File: config.mk
export PLATFORM = ihp-sg13g2
export DESIGN_NAME = wave_meter_flat
export DESIGN_NICKNAME = d
export VERILOG_FILES = /design/src/rtl/wave_pkg.sv /design/src/rtl/wave_meter_if.sv /design/src/rtl/wave_meter_schmitt_edge.sv /design/src/rtl/wave_meter.sv /design/src/flat_wrapper.sv
export SDC_FILE = /design/constraint.sdc
export NUM_CORES = 1
export LEC_CHECK = 0
export ABC_AREA = 1
export BUFFER_PORTS_ARGS = -buffer_cell sg13g2_buf_2
export CAP_MARGIN = 20
export CORE_MARGIN = 20
export CORE_UTILIZATION = 45
export DETAILED_ROUTE_END_ITERATION = 10
export PLACE_DENSITY_LB_ADDON = 0.12
export SKIP_CTS_REPAIR_TIMING = 1
export SLEW_MARGIN = 20
export SYNTH_ARGS = -nofsm -noshare
export SYNTH_HDL_FRONTEND = slang
export SYNTH_SLANG_ARGS = --single-unit
File: constraint.sdc
create_clock -name clk -period 2.2 [get_ports clk]
set_input_delay 0.11 -clock clk [delete_from_list [all_inputs] [get_ports clk]]
set_output_delay 0.11 -clock clk [all_outputs]
set_load 0.01 [all_outputs]
File: src/rtl/wave_pkg.sv
// rtl/wave_pkg.sv - shared sample code space and meter state encoding
package wave_pkg;

    // Sample width and midscale code, shared with the waveform generators.
    localparam int DATA_W = 14;
    localparam logic [DATA_W-1:0] MID = 14'd8192;

    typedef logic [DATA_W-1:0] sample_t;

    typedef enum logic [1:0] {
        IDLE = 2'd0,
        ARM  = 2'd1,
        SYNC = 2'd2,
        MEAS = 2'd3
    } state_t;

endpackage

File: src/rtl/wave_meter_if.sv
// rtl/wave_meter_if.sv - ADC sample stream in, measurement results out
//   master: drives adc_valid/adc_data, receives results
//   slave : the meter; consumes samples, drives period/vmax/vmin/vpp/meas_valid/no_signal
interface wave_meter_if #(
    parameter int CNT_W = 24
);
    import wave_pkg::*;

    logic              adc_valid;
    sample_t           adc_data;
    logic [CNT_W-1:0]  period;
    sample_t           vmax;
    sample_t           vmin;
    sample_t           vpp;
    logic              meas_valid;
    logic              no_signal;

    modport master (
        output adc_valid, adc_data,
        input  period, vmax, vmin, vpp, meas_valid, no_signal
    );

    modport slave (
        input  adc_valid, adc_data,
        output period, vmax, vmin, vpp, meas_valid, no_signal
    );

endinterface

File: src/rtl/wave_meter_schmitt_edge.sv
// rtl/wave_meter_schmitt_edge.sv - Schmitt level tracker with rising-edge flag
//   clk, rst_n         : clock, synchronous active-low reset
//   adc_valid/adc_data : sample stream; level only moves on accepted samples
//   level_next         : level after the current sample (combinational)
//   rise               : current accepted sample moves the level 0->1
module schmitt_edge
    import wave_pkg::*;
#(
    parameter int HYST = 64
) (
    input  logic    clk,
    input  logic    rst_n,
    input  logic    adc_valid,
    input  sample_t adc_data,
    output logic    level_next,
    output logic    rise
);

    localparam sample_t TH_HI = sample_t'(int'(MID) + HYST);
    localparam sample_t TH_LO = sample_t'(int'(MID) - HYST);

    logic level;

    always_comb begin
        level_next = level;
        if (adc_valid) begin
            if (adc_data >= TH_HI) begin
                level_next = 1'b1;
            end else if (adc_data <= TH_LO) begin
                level_next = 1'b0;
            end
        end
    end

    assign rise = ~level & level_next;

    always_ff @(posedge clk) begin
        if (!rst_n) begin
            level <= 1'b0;
        end else begin
            level <= level_next;
        end
    end

endmodule

File: src/rtl/wave_meter.sv
// rtl/wave_meter.sv - period and amplitude meter for the AWG loopback path
//   clk, rst_n : clock, synchronous active-low reset
//   en         : measurement enable; low returns to IDLE and clears no_signal
//   bus        : slave side of wave_meter_if (samples in, results out)
module wave_meter
    import wave_pkg::*;
#(
    parameter int               HYST    = 64,
    parameter int               NPER    = 4,
    parameter int               CNT_W   = 24,
    parameter logic [CNT_W-1:0] TIMEOUT = CNT_W'(24'hFFFFFF)
) (
    input  logic         clk,
    input  logic         rst_n,
    input  logic         en,
    wave_meter_if.slave  bus
);

    state_t           state, state_nxt;
    logic             level_next, rise;
    logic [CNT_W-1:0] cnt, cnt_inc;
    logic [CNT_W-1:0] since_edge, since_inc;
    logic [7:0]       per, per_inc;
    sample_t          cur_min, cur_max, min_nxt, max_nxt;
    logic [CNT_W-1:0] period_r;
    sample_t          vmin_r, vmax_r, vpp_r;
    logic             meas_valid_r, no_signal_r;

    logic acc, timeout_hit, start, meas_edge, done, timeout_fire;

    schmitt_edge #(.HYST(HYST)) u_schmitt (
        .clk        (clk),
        .rst_n      (rst_n),
        .adc_valid  (bus.adc_valid),
        .adc_data   (bus.adc_data),
        .level_next (level_next),
        .rise       (rise)
    );

    assign acc         = bus.adc_valid;
    assign cnt_inc     = (cnt == '1) ? cnt : cnt + 1'b1;
    assign since_inc   = since_edge + 1'b1;
    assign per_inc     = per + 8'd1;
    assign timeout_hit = (since_inc == TIMEOUT);
    assign min_nxt     = (bus.adc_data < cur_min) ? bus.adc_data : cur_min;
    assign max_nxt     = (bus.adc_data > cur_max) ? bus.adc_data : cur_max;

    always_ff @(posedge clk) begin
        if (!rst_n) begin
            state <= IDLE;
        end else begin
            state <= state_nxt;
        end
    end

    always_comb begin
        state_nxt = state;
        unique case (state)
            IDLE: if (en) state_nxt = ARM;
            ARM:  if (acc && !level_next) state_nxt = SYNC;
            SYNC: begin
                if (rise)                    state_nxt = MEAS;
                else if (acc && timeout_hit) state_nxt = ARM;
            end
            MEAS: if (acc && !rise && timeout_hit) state_nxt = ARM;
        endcase
        if (!en) state_nxt = IDLE;
    end

    // A completing edge restarts the window exactly like the SYNC edge, so
    // back-to-back measurements share their boundary sample.
    always_comb begin
        start        = (state == SYNC) && rise;
        meas_edge    = (state == MEAS) && rise;
        done         = meas_edge && (per_inc == 8'(NPER));
        timeout_fire = ((state == SYNC) || (state == MEAS)) && acc && !rise && timeout_hit;
    end

    always_ff @(posedge clk) begin
        if (!rst_n) begin
            cnt          <= '0;
            since_edge   <= '0;
            per          <= '0;
            cur_min      <= '0;
            cur_max      <= '0;
            period_r     <= '0;
            vmin_r       <= '0;
            vmax_r       <= '0;
            vpp_r        <= '0;
            meas_valid_r <= 1'b0;
            no_signal_r  <= 1'b0;
        end else begin
            meas_valid_r <= done;
            if (done) begin
                period_r <= cnt_inc;
                vmin_r   <= min_nxt;
                vmax_r   <= max_nxt;
                vpp_r    <= max_nxt - min_nxt;
            end

            if (!en || done) begin
                no_signal_r <= 1'b0;
            end else if (timeout_fire) begin
                no_signal_r <= 1'b1;
            end

            if (start || done) begin
                cnt        <= '0;
                per        <= '0;
                cur_min    <= bus.adc_data;
                cur_max    <= bus.adc_data;
                since_edge <= '0;
            end else if (meas_edge) begin
                per        <= per_inc;
                cnt        <= cnt_inc;
                cur_min    <= min_nxt;
                cur_max    <= max_nxt;
                since_edge <= '0;
            end else if ((state == MEAS) && acc) begin
                cnt        <= cnt_inc;
                cur_min    <= min_nxt;
                cur_max    <= max_nxt;
                since_edge <= since_inc;
            end else if ((state == SYNC) && acc) begin
                since_edge <= since_inc;
            end else if ((state == IDLE) || (state == ARM)) begin
                since_edge <= '0;
            end
        end
    end

    assign bus.period     = period_r;
    assign bus.vmin       = vmin_r;
    assign bus.vmax       = vmax_r;
    assign bus.vpp        = vpp_r;
    assign bus.meas_valid = meas_valid_r;
    assign bus.no_signal  = no_signal_r;

endmodule

File: src/flat_wrapper.sv
// flat-port wrapper written by rule: the top's interface ports become plain ports
module wave_meter_flat import wave_pkg::*;
#(
    parameter int               HYST    = 64,
    parameter int               NPER    = 4,
    parameter int               CNT_W   = 24,
    parameter logic [CNT_W-1:0] TIMEOUT = CNT_W'(24'hFFFFFF)
)
  (clk, rst_n, en, bus_adc_valid, bus_adc_data, bus_period, bus_vmax, bus_vmin, bus_vpp, bus_meas_valid, bus_no_signal);
  wave_meter_if #(.CNT_W(CNT_W)) bus_i ();
  input  logic clk;
  input  logic rst_n;
  input  logic en;
  input wire logic [$bits(bus_i.adc_valid)-1:0] bus_adc_valid;
  input wire logic [$bits(bus_i.adc_data)-1:0] bus_adc_data;
  output wire logic [$bits(bus_i.period)-1:0] bus_period;
  output wire logic [$bits(bus_i.vmax)-1:0] bus_vmax;
  output wire logic [$bits(bus_i.vmin)-1:0] bus_vmin;
  output wire logic [$bits(bus_i.vpp)-1:0] bus_vpp;
  output wire logic [$bits(bus_i.meas_valid)-1:0] bus_meas_valid;
  output wire logic [$bits(bus_i.no_signal)-1:0] bus_no_signal;
  assign bus_i.adc_valid = bus_adc_valid;
  assign bus_i.adc_data = bus_adc_data;
  assign bus_period = bus_i.period;
  assign bus_vmax = bus_i.vmax;
  assign bus_vmin = bus_i.vmin;
  assign bus_vpp = bus_i.vpp;
  assign bus_meas_valid = bus_i.meas_valid;
  assign bus_no_signal = bus_i.no_signal;
  wave_meter #(.HYST(HYST), .NPER(NPER), .CNT_W(CNT_W), .TIMEOUT(TIMEOUT)) u_core (.clk(clk), .rst_n(rst_n), .en(en), .bus(bus_i));
endmodule
# After elaboration in Yosys (flattened, before gate mapping)
# Index checks and enable logic that the tools add are counted.
dict set report word_totals {
  register_bits 155
  inputBits 18
}
dict set report op_classes {
  add_sub_neg 4
  order_cmp 4
  eq_ne 9
  muxes 22
  bitwise_logic 3
  reduce_logical 28
}
# op count
set ops {}
lappend ops {{two-way mux 24 bit} 6}
lappend ops {{two-way mux 14 bit} 8}
lappend ops {{adder 24 x 1 -> 24 bit, second input constant} 2}
lappend ops {{equality test 24 bit, second input constant} 2}
lappend ops {{greater-or-equal comparator 14 bit, second input constant} 1}
lappend ops {{> comparator 14 bit} 1}
lappend ops {{<= comparator 14 x 13 -> 1 bit, second input constant} 1}
lappend ops {{less-than comparator 14 bit} 1}
lappend ops {{subtractor 14 bit} 1}
lappend ops {{logical AND 1 bit} 12}
lappend ops {{adder 8 x 1 -> 8 bit, second input constant} 1}
lappend ops {{equality test 8 x 3 -> 1 bit, second input constant} 1}
lappend ops {{two-way mux 2 bit} 4}
lappend ops {{case mux 2 bit (4 select lines)} 1}
lappend ops {{nonzero test 3 bit} 2}
lappend ops {{equality test 2 bit, second input constant} 2}
lappend ops {{logical OR 1 bit} 4}
lappend ops {{!= test 2 x 1 -> 1 bit, second input constant} 2}
lappend ops {{OR reduction 2 bit} 2}
lappend ops {{zero test 1 bit} 3}
lappend ops {{two-way mux 1 bit} 3}
lappend ops {{!= test 3 x 1 -> 1 bit, second input constant} 1}
lappend ops {{AND reduction 3 bit} 1}
lappend ops {{OR reduction 3 bit} 1}
lappend ops {{6 further kinds} 7}

# Longest topological paths before layout
# Gate-level depths: netlist of the first run.
dict set report depth {
  depth_word 10
  mapped_depth 37
  ltp_nobuf 37
}

# Cells and area by module
# Synthesis of the first run repeated with hierarchy kept, for this count alone.
dict set report unflattened {
  cells_unflattened 1095
  area_unflattened_um2 15719.5
}
# module instances cells_per_inst area_each_um2
set by_module_without_submodules {}
lappend by_module_without_submodules {wave_meter 1 1069 15447.4}
lappend by_module_without_submodules {schmitt_edge 1 26 272.2}

# Least setup slack after synthesis of the first run
# OpenSTA, ideal clock, no wires.
dict set report synth_timing {
  path_type {register to register}
  start {register u_core.cnt[1]}
  end {register u_core.cnt[22]}
  arrival_time_ns 2.209
  required_time_ns 2.076
  slack_ns -0.133
  stages_incl_launch_ff 34
  path_buffers 1
  synth_period_minus_slack_ns 2.333
  cell_sequence {dfrbpq_1 > nand2_2 > nor2b_2 > nand3_1 > nor2_1 > inv_2 > nor2_2 > inv_2 > nor2_2 > inv_2 > nor2_2 > nand2_2 > nor2_2 > inv_2 > nor2_2 > inv_2 > nor2_2 > inv_2 > nor2_2 > nand2_2 > nor2_2 > inv_2 > nor2_2 > inv_2 > nor2_2 > inv_2 > nor2_2 > nand2_2 > inv_2 > nand2_2 > nor3_2 > buf_8 > a21oi_2 > a21oi_1}
}
dict set report synth_via {
  elab_chain_len 4
}
# element line
set synth_rtl {}
lappend synth_rtl {{from (decl)} wave_meter.sv:21} ;# logic [CNT_W-1:0] cnt, cnt_inc;
lappend synth_rtl {{from (signal assigned)} wave_meter.sv:115} ;# cnt <= cnt_inc;
lappend synth_rtl {{from (signal assigned)} wave_meter.sv:120} ;# cnt <= cnt_inc;
lappend synth_rtl {{adder 24 x 1 -> 24 bit or equality test 24 bit (tied branches)} wave_meter.sv:41} ;# assign cnt_inc = (cnt == '1) ? cnt : cnt + 1'b1;
lappend synth_rtl {{two-way mux 24 bit *} wave_meter.sv:41}
lappend synth_rtl {{two-way mux 24 bit} wave_meter.sv:119} ;# end else if ((state == MEAS) && acc) begin
lappend synth_rtl {{two-way mux 24 bit *} wave_meter.sv:113} ;# end else if (meas_edge) begin
# Every way passes the cells marked *; elsewhere a longest branch is shown, timed or not. The select of a mux whose other input is x is not followed.
# A chain may end at the register's enable or synchronous reset.

# Final worst setup path of the first run
dict set report layout_timing {
  start {register u_core.cur_max[9]}
  end {register u_core.vpp_r[13], in the netlist u_core.bus.vpp[13]}
}
dict set report layout_via {
  elab_chain_len 3
}
# element line
set layout_rtl {}
lappend layout_rtl {{from (decl)} wave_meter.sv:24} ;# sample_t cur_min, cur_max, min_nxt, max_nxt;
lappend layout_rtl {{from (signal assigned)} wave_meter.sv:111} ;# cur_max <= bus.adc_data;
lappend layout_rtl {{from (signal assigned)} wave_meter.sv:117} ;# cur_max <= max_nxt;
lappend layout_rtl {{from (signal assigned)} wave_meter.sv:122} ;# cur_max <= max_nxt;
lappend layout_rtl {{> comparator 14 bit} wave_meter.sv:46} ;# assign max_nxt = (bus.adc_data > cur_max) ? bus.adc_data : cur_max;
lappend layout_rtl {{two-way mux 14 bit *} wave_meter.sv:46}
lappend layout_rtl {{subtractor 14 bit *} wave_meter.sv:98} ;# vpp_r <= max_nxt - min_nxt;
lappend layout_rtl {{to (signal assigned)} wave_meter.sv:98}
lappend layout_rtl {{to (decl)} wave_meter.sv:26} ;# sample_t vmin_r, vmax_r, vpp_r;
# Every way passes the cells marked *; elsewhere a longest branch is shown, timed or not.

==> flow_summary.toml, run 1 <==
[final_layout]
area_delta_synth_final_pct = 37.95
final_layout_size_suffix_gt1_share_pct = 21.12
final_design_area_no_fill_um2 = 21840
design.final.nets = 1680
finish.cell_count_without_fillers = 1667
num_antenna_cells = 0

[detailed_routing]
dr.pass1.iters = 4
drt-wirelength-per-cell_um = 20.40
ant_nets_after_route = 0
via_count = 8677
drt_drc_violations_left = 0
avgViaCountPerCell = 5.205
drt_iter0_drc = 366
finalWirelength_um = 34010

[logic_synthesis]
netlist_instances = 1089
synth_simple_gate_area_share_pct = 19.70
avgSynthCellArea_um2 = 14.54
post_synthesis_compound_gate_area_fraction_pct = 20.54
synth_seq_area_share_pct = 47.97
synth_top_cell_area_share_pct = 47.97
synth_xor_xnor_area_share_pct = 2.751
netlist_top_cells_area = "sg13g2_dfrbpq_1, sg13g2_a21oi_1, sg13g2_nand2_1"
postSynthRegisterBits = 155
mappedNetlistArea_um2 = 15830
synthDominantAreaCellType = "sg13g2_dfrbpq_1"
most_common_cell_in_the_synthesized_netlist = "sg13g2_dfrbpq_1"
synthFlopType = "sg13g2_dfrbpq_1"
dominant_combinational_cell_family_by_area_after_synthesis = "compound AO/OA/AOI/OAI gates"
synth_cell_type_count = 33
synth_common_cells = "sg13g2_dfrbpq_1, sg13g2_nand2_1, sg13g2_a21oi_1, sg13g2_inv_1, sg13g2_o21ai_1"
yosysWarnings = 1
synth_mux_area_share_pct = 0

[worst_setup_path]
required_ns = 2.45
reg2regPathDepth = 30
crit_type = "reg -> reg"
critPathCaptureType = "flop"
slowest_delay_ns = 0.18
r2r_start = "u_core.cur_max[9]$_SDFFE_PN0P_"
timing.critical_path.slowest_stage_cell = "sg13g2_o21ai_1"
critical_path.reg2reg.endpoint = "u_core.bus.vpp[13]$_SDFFE_PN0P_"
arrival_ns = 2.84
worst-r2r-setup-slack_ns = -0.40
worst-path-max-fanout = 6
timing.critical_path.from_type = "flop"
path_common_cell = "sg13g2_nand2_2"

[floorplan]
initial_core_util_pct = 46.61
fp.dieW_um = 227.6
tapcell.inserted = 0
core_area_um2 = 33970
top_level_ports = 86
die_area_um2 = 51780
rows = 48
die_h_um = 227.6

[clock_tree]
insertion_delay_ns = 0.37
tritoncts = "done"
cts_root_buffer = "sg13g2_buf_8"
cts.path.max_buffers = 3
total_clock_buffers_created_by_cts = 49
cts.sinks = 155
htree_num_levels = 5
clk_transition_reported_paths_ns = 0.03

[timing]
max_freq_mhz = 385.2
grt_setup_unrepaired = "yes"
number_of_max_fanout_violations_in_the_final_report = 1
setup_slack_ns = -0.3960
totalNegativeSetupSlack_ns = -4.776
layout_worst_path_cycle_share_pct = 118.0
hold_violation_count_in_the_final_report = 0
finalClockSkew_ns = 0.005164
report.final.setup_viol = 56
slew_headroom_pct = 83.15
tightest_slew_ns = 0.4224
finalWorstPathRequiredPeriod_ns = 2.596
final_slew_viol_count = 0

[hold_path]
worst_hold_path.num_cells = 3
worst_hold_path_type = "in -> reg"
timing.hold.worst.start = "rst_n"
hold_path_end = "u_core.bus.vpp[13]$_SDFFE_PN0P_"

[global_routing]
number_of_antenna_violations_at_the_first_check_in_global_routing = 0
grt_pass1_wl_um = 52280
grt_max_degree = 17
globalRoute.totalOverflow = 0
first_global_vias = 8741
gr_usage_total_pct = 8.550

[outcome]
outcome = "complete, but fails checks"
violations = "fanout limit, setup timing"

[pwr]
power-per-cell-area_nw_per_um2 = 342.2
irDropWorstVdd_mv = 9.845
p_leak_uw = 0.8771

[place]
place_congestion = 0.5068
post_dp_cell_area_um2 = 19450
numPlacedInstances = 1565
pre_cts_slack_ns = -0.3936
dp.final_hpwl_um = 26270
io_buffers = 85

[flow_run]
cap_viol_max_count = 0
cells by family (layout without fill, tap and decap cells):
| group | Yosys count | count (layout) |
|---|---|---|
| AOI/OAI and AO/OA | 323 | 323 |
| xor gates and xnor gates | 30 | 30 |
| buffers and inverters | 206 | 630 |
| DFF | 155 | 155 |
| other | 1 | 155 |
| and+or+nand+nor | 374 | 374 |
state kept, by name, summed over array words and instances (netlist names):
signal / count
u_core.state: 2
u_core.bus.vpp: 14
u_core.bus.period: 24
u_core.bus.vmax: 14
u_core.cur_min: 14
u_core.cnt: 24
u_core.u_schmitt.level: 1
u_core.bus.meas_valid: 1
u_core.bus.no_signal: 1
u_core.cur_max: 14
u_core.per: 8
u_core.since_edge: 24
u_core.bus.vmin: 14
power breakdown:
part           internal [uW]  switching [uW]
sequential              3840            5.98
clock                   2170             968
combinational            182             307
critical path: cells and delay by family, from the launching register on:
kind / cells / cell delay, ns
AOI/OAI and AO/OA: 8 / 0.84
buffers and inverters: 2 / 0.23
and+or+nand+nor: 20 / 1.22
DFF: 1 / 0.17
worst max path at each step:
stage                                               from  slack [ns]                               to  cells past startpoint
after CTS                 u_core.cur_max[8]$_SDFFE_PN0P_       -0.40  u_core.bus.vpp[13]$_SDFFE_PN0P_                     28
after floorplan               u_core.cnt[1]$_SDFFE_PP0P_       -0.12      u_core.cnt[22]$_SDFFE_PP0P_                     33
after detailed placement                 bus_adc_data[8]       -0.39  u_core.bus.vpp[13]$_SDFFE_PN0P_                     29
final                     u_core.cur_max[9]$_SDFFE_PN0P_       -0.40  u_core.bus.vpp[13]$_SDFFE_PN0P_                     30
after global routing      u_core.cur_max[9]$_SDFFE_PN0P_       -0.57  u_core.bus.vpp[13]$_SDFFE_PN0P_                     30
after global placement                   bus_adc_data[8]       -0.31  u_core.bus.vpp[13]$_SDFFE_PN0P_                     29
metrics by stage:
stage | total power [uW] | hold WS, ns | utilization (%)
3_3_place_gp | 4326 | 0.2890 | 57.26
4_1_cts | 7479 | -0.06621 | 61.81
5_1_grt | 7704 | 0.03759 | 64.29
2_1_floorplan | 4156 | 0.2198 | -
6_report | 7472 | 0.03385 | 64.29
3_5_place_dp | 4329 | 0.2901 | 57.26
final cells by class:
class	count	area, um^2
Timing Repair Buffer	432	3558
Clock buffer	51	1519
Sequential cell	155	7608
Fill cell	1821	12130
Tie cell	155	1125
Inverter	142	831.0
Multi-Input combinational cell	727	7171
Clock inverter	5	27.22
cell usage in the layout, fill, tap and decap left out:
cell                  Yosys  final
sg13g2_o21ai_1          122    122
sg13g2_inv_1            123    117
sg13g2_buf_2              9    105
sg13g2_a21oi_1          129     90
sg13g2_nand4_1            8      8
sg13g2_nand2_2           21     47
sg13g2_buf_8              7     40
sg13g2_nand3b_1           1      1
sg13g2_nand3_1           24     24
sg13g2_and2_1             3      3
sg13g2_nand2b_2           1      1
sg13g2_dlygate4sd3_1      0      3
sg13g2_xnor2_1           24     24
sg13g2_nor3_1            21     19
sg13g2_tiehi              1    155
sg13g2_inv_4              0      1
sg13g2_nor4_2             1      1
sg13g2_a21o_1             5      5
sg13g2_nor2b_1            8      8
sg13g2_inv_2             19     29
sg13g2_dfrbpq_1         155    147
sg13g2_nand2_1          154    128
sg13g2_dfrbpq_2           0      8
sg13g2_buf_4              3      2
sg13g2_nor4_1             6      6
sg13g2_buf_1             45    315
sg13g2_a22oi_1           17     17
sg13g2_nor2_1            82     70
sg13g2_nor3_2             3      5
sg13g2_and3_1             1      1
sg13g2_nand2b_1          17     17
sg13g2_a221oi_1          29     29
sg13g2_a21oi_2           21     60
sg13g2_xor2_1             6      6
sg13g2_nor2b_2            1      1
sg13g2_buf_16             0     18
sg13g2_nor2_2            22     34
routing by layer:
metal	up-vias	wire (um)	part of all wire [%]	global-route usage (%)
Metal5	-	24	0.071	0
Metal4	6	856	2.5	0.09376
Metal3	147	16080	47	15.08
Metal2	3802	17040	50	19.45
Metal1	4722	-	-	-
(Power assumes the default switching activity.)
==> inputs of run 2 (changes only) <==
ABC_AREA = unset   (was 1)
==> flow_summary.toml, run 2 <==
[pwr]
share_comb_of_total_power_pct = 4.1
power-per-cell-area_nw_per_um2 = 332.0
power.net_switching_uw = 1158
internal_power_uw = 6103
p_leak_uw = 1.012
clock_power_share_pct = 43.2
irDropWorstVdd_mv = 7.269
post-layout-total-power_uw = 7263
sequentialPowerShare_pct = 52.7
power.share.switching_pct = 15.95

[floorplan]
tapcell.inserted = 0
core_area_um2 = 36380
die_area_um2 = 54170
fp.dieW_um = 232.8
die_h_um = 232.8
top_level_ports = 86
rows = 50
initial_core_util_pct = 45.96

[timing]
totalNegativeSetupSlack_ns = -2.013
slew_headroom_pct = 87.03
setup_slack_ns = -0.2592
grt_setup_unrepaired = "yes"
final_slew_viol_count = 0
layout_worst_path_cycle_share_pct = 111.8
report.final.setup_viol = 12
finalClockSkew_ns = 0.005083
max_freq_mhz = 406.6
finalWorstPathRequiredPeriod_ns = 2.459
number_of_max_fanout_violations_in_the_final_report = 1
tightest_slew_ns = 0.3251
hold_violation_count_in_the_final_report = 0

[clock_tree]
tritoncts = "done"
cts.sinks = 155
cts_root_buffer = "sg13g2_buf_8"
cts.path.max_buffers = 3
clk_transition_reported_paths_ns = 0.03
htree_num_levels = 5
insertion_delay_ns = 0.37
total_clock_buffers_created_by_cts = 49

[detailed_routing]
finalWirelength_um = 36050
dr.pass1.iters = 4
ant_nets_after_route = 0
avgViaCountPerCell = 5.428
drt_drc_violations_left = 0
drt_iter0_drc = 469
drt-wirelength-per-cell_um = 21.95
via_count = 8912

[global_routing]
grtUsagemetal2_pct = 23.29
first_global_vias = 8762
globalRoute.totalOverflow = 0
grt_util_metal4_pct = 0.2655
grt_util_metal3_pct = 12.72
number_of_antenna_violations_at_the_first_check_in_global_routing = 0
grt-busiest-layer = "Metal2"
gr_usage_total_pct = 8.767
grt_pass1_wl_um = 56470
grt_max_degree = 17

[logic_synthesis]
yosysWarnings = 1
post_synthesis_compound_gate_area_fraction_pct = 13.70
netlist_instances = 1121
synth_simple_gate_area_share_pct = 26.29
synthDominantAreaCellType = "sg13g2_dfrbpq_1"
dominant_combinational_cell_family_by_area_after_synthesis = "simple AND/OR/NAND/NOR gates"
synth_top_cell_area_share_pct = 45.42
synth_common_cells = "sg13g2_nor2_1, sg13g2_dfrbpq_1, sg13g2_a21oi_1, sg13g2_nand2_1, sg13g2_o21ai_1"
synth_mux_area_share_pct = 2.073
synth_xor_xnor_area_share_pct = 5.643
synthFlopType = "sg13g2_dfrbpq_1"
avgSynthCellArea_um2 = 14.91
mappedNetlistArea_um2 = 16720
synth_cell_type_count = 38
netlist_top_cells_area = "sg13g2_dfrbpq_1, sg13g2_nor2_1, sg13g2_a21oi_1"
synth_seq_area_share_pct = 45.42
postSynthRegisterBits = 155
most_common_cell_in_the_synthesized_netlist = "sg13g2_nor2_1"

[worst_setup_path]
crit_type = "reg -> reg"
reg2regPathDepth = 23
r2r_start = "u_core.cur_max[9]$_SDFFE_PN0P_"
worst-path-max-fanout = 8
timing.critical_path.slowest_stage_cell = "sg13g2_or4_1"
required_ns = 2.44
slowest_delay_ns = 0.25
critPathCaptureType = "flop"
worst-r2r-setup-slack_ns = -0.26
crit_start = "u_core.cur_max[9]$_SDFFE_PN0P_"
critical_path.reg2reg.endpoint = "u_core.bus.vpp[2]$_SDFFE_PN0P_"
setup.worst_path.end = "u_core.bus.vpp[2]$_SDFFE_PN0P_"
timing.critical_path.from_type = "flop"
critical_path.cell_chain = "nand2b_1 > and4_1 > a221oi_1 > o21ai_1 > buf_1 > a21oi_2 > buf_1 > a221oi_1 > or4_1 > buf_1 > buf_1 > buf_1 > buf_1 > buf_1 > buf_1 > buf_1 > buf_1 > buf_1 > buf_1 > buf_1 > xnor2_1 > nor2_1 > nor3_1"
path_common_cell = "sg13g2_buf_1"
arrival_ns = 2.70

[outcome]
violations = "fanout limit, setup timing"
outcome = "complete, but fails checks"

[place]
pre_cts_slack_ns = -0.2860
place_congestion = 0.5205
dp.final_hpwl_um = 28210
io_buffers = 85
numPlacedInstances = 1546

[hold_path]
timing.hold.worst.start = "bus_adc_data[2]"
worst_hold_path_type = "in -> reg"

[final_layout]
design.final.nets = 1657
num_antenna_cells = 0
layout.cells.most_common = "sg13g2_buf_1"
finish.cell_count_without_fillers = 1642
final_core_utilization_pct = 60.13
mostFrequentLayoutCells = "sg13g2_buf_1, sg13g2_nor2_1, sg13g2_tiehi, sg13g2_dfrbpq_1, sg13g2_a21oi_1"
area_delta_synth_final_pct = 30.83
final_layout_size_suffix_gt1_share_pct = 12.91

[flow_run]
cap_viol_max_count = 0
[run 2: cell count changes after synthesis, sizes merged, moves of 16 or more]
cell    delta
inv      -105
or2       +16
nand2     -82
nand2b    +35
o21ai     -53
buf       +33
nor2      +70
and2      +20
a21oi     -22
xnor2     +16
nand3     +18
xor2      +19
nor3      +25
mux2      +19
[run 2: how the worst min path moves through the flow]
stage,end,slack (ns),depth (start not counted)
global placement,u_core.bus.no_signal$_SDFFE_PP0P_,0.28,2
detailed placement,u_core.bus.no_signal$_SDFFE_PP0P_,0.29,2
finish,u_core.cur_max[2]$_SDFFE_PN0P_,0.0001,4
floorplan,u_core.state[1]$_SDFFE_PN0P_,0.21,2
global route,u_core.cur_max[2]$_SDFFE_PN0P_,0.005,4
CTS,u_core.state[0]$_SDFFE_PN0P_,-0.11,2
[run 2: routing by layer]
| metal | routed length, um | vias up |
|---|---|---|
| Metal1 | - | 4776 |
| Metal2 | 20160 | 3892 |
| Metal5 | 11 | - |
| Metal3 | 14250 | 242 |
| Metal4 | 1628 | 2 |
[run 2: cells by family after synthesis]
logic type / Yosys count
DFF: 155
AOI/OAI and AO/OA: 233
xor gates and xnor gates: 65
muxes: 19
buffers and inverters: 134
and+or+nand+nor: 514
other: 1
[run 2: worst max-delay path: cells and delay by family, from the launching register on]
family          cells  cell delay, ns
compound gates      4            0.48
xor+xnor            1            0.10
buf+inv            13            0.98
flops               1            0.19
simple gates        5            0.58
[run 2: layout make-up]
cell class,count,area (um^2)
fillers,2027,14500
multi-input cells,831,8056
flip-flops and latches,155,7602
repair buffers,410,3357
clock buffers,49,1504
tie cells,155,1125
inverters,37,203.2
clock inverters,5,27.22
[run 2: through the flow]
step | hold slack [ns] | area [um^2]
3_5_place_dp | 0.2869 | 19910
5_1_grt | 0.004570 | 21870
4_1_cts | -0.1113 | 21450
3_3_place_gp | 0.2783 | 19910
2_1_floorplan | 0.2078 | 17880
6_report | 0.0001297 | 21870
[run 2: power groups by stage]
stage               logic [uW]  registers, uW  clock network (uW)
finish                     300           3830                3140
global route               335           3820                3330
CTS                        281           3820                3180
detailed placement         279           3860                   0
global placement           277           3860                   0
floorplan                  179           3860                   0
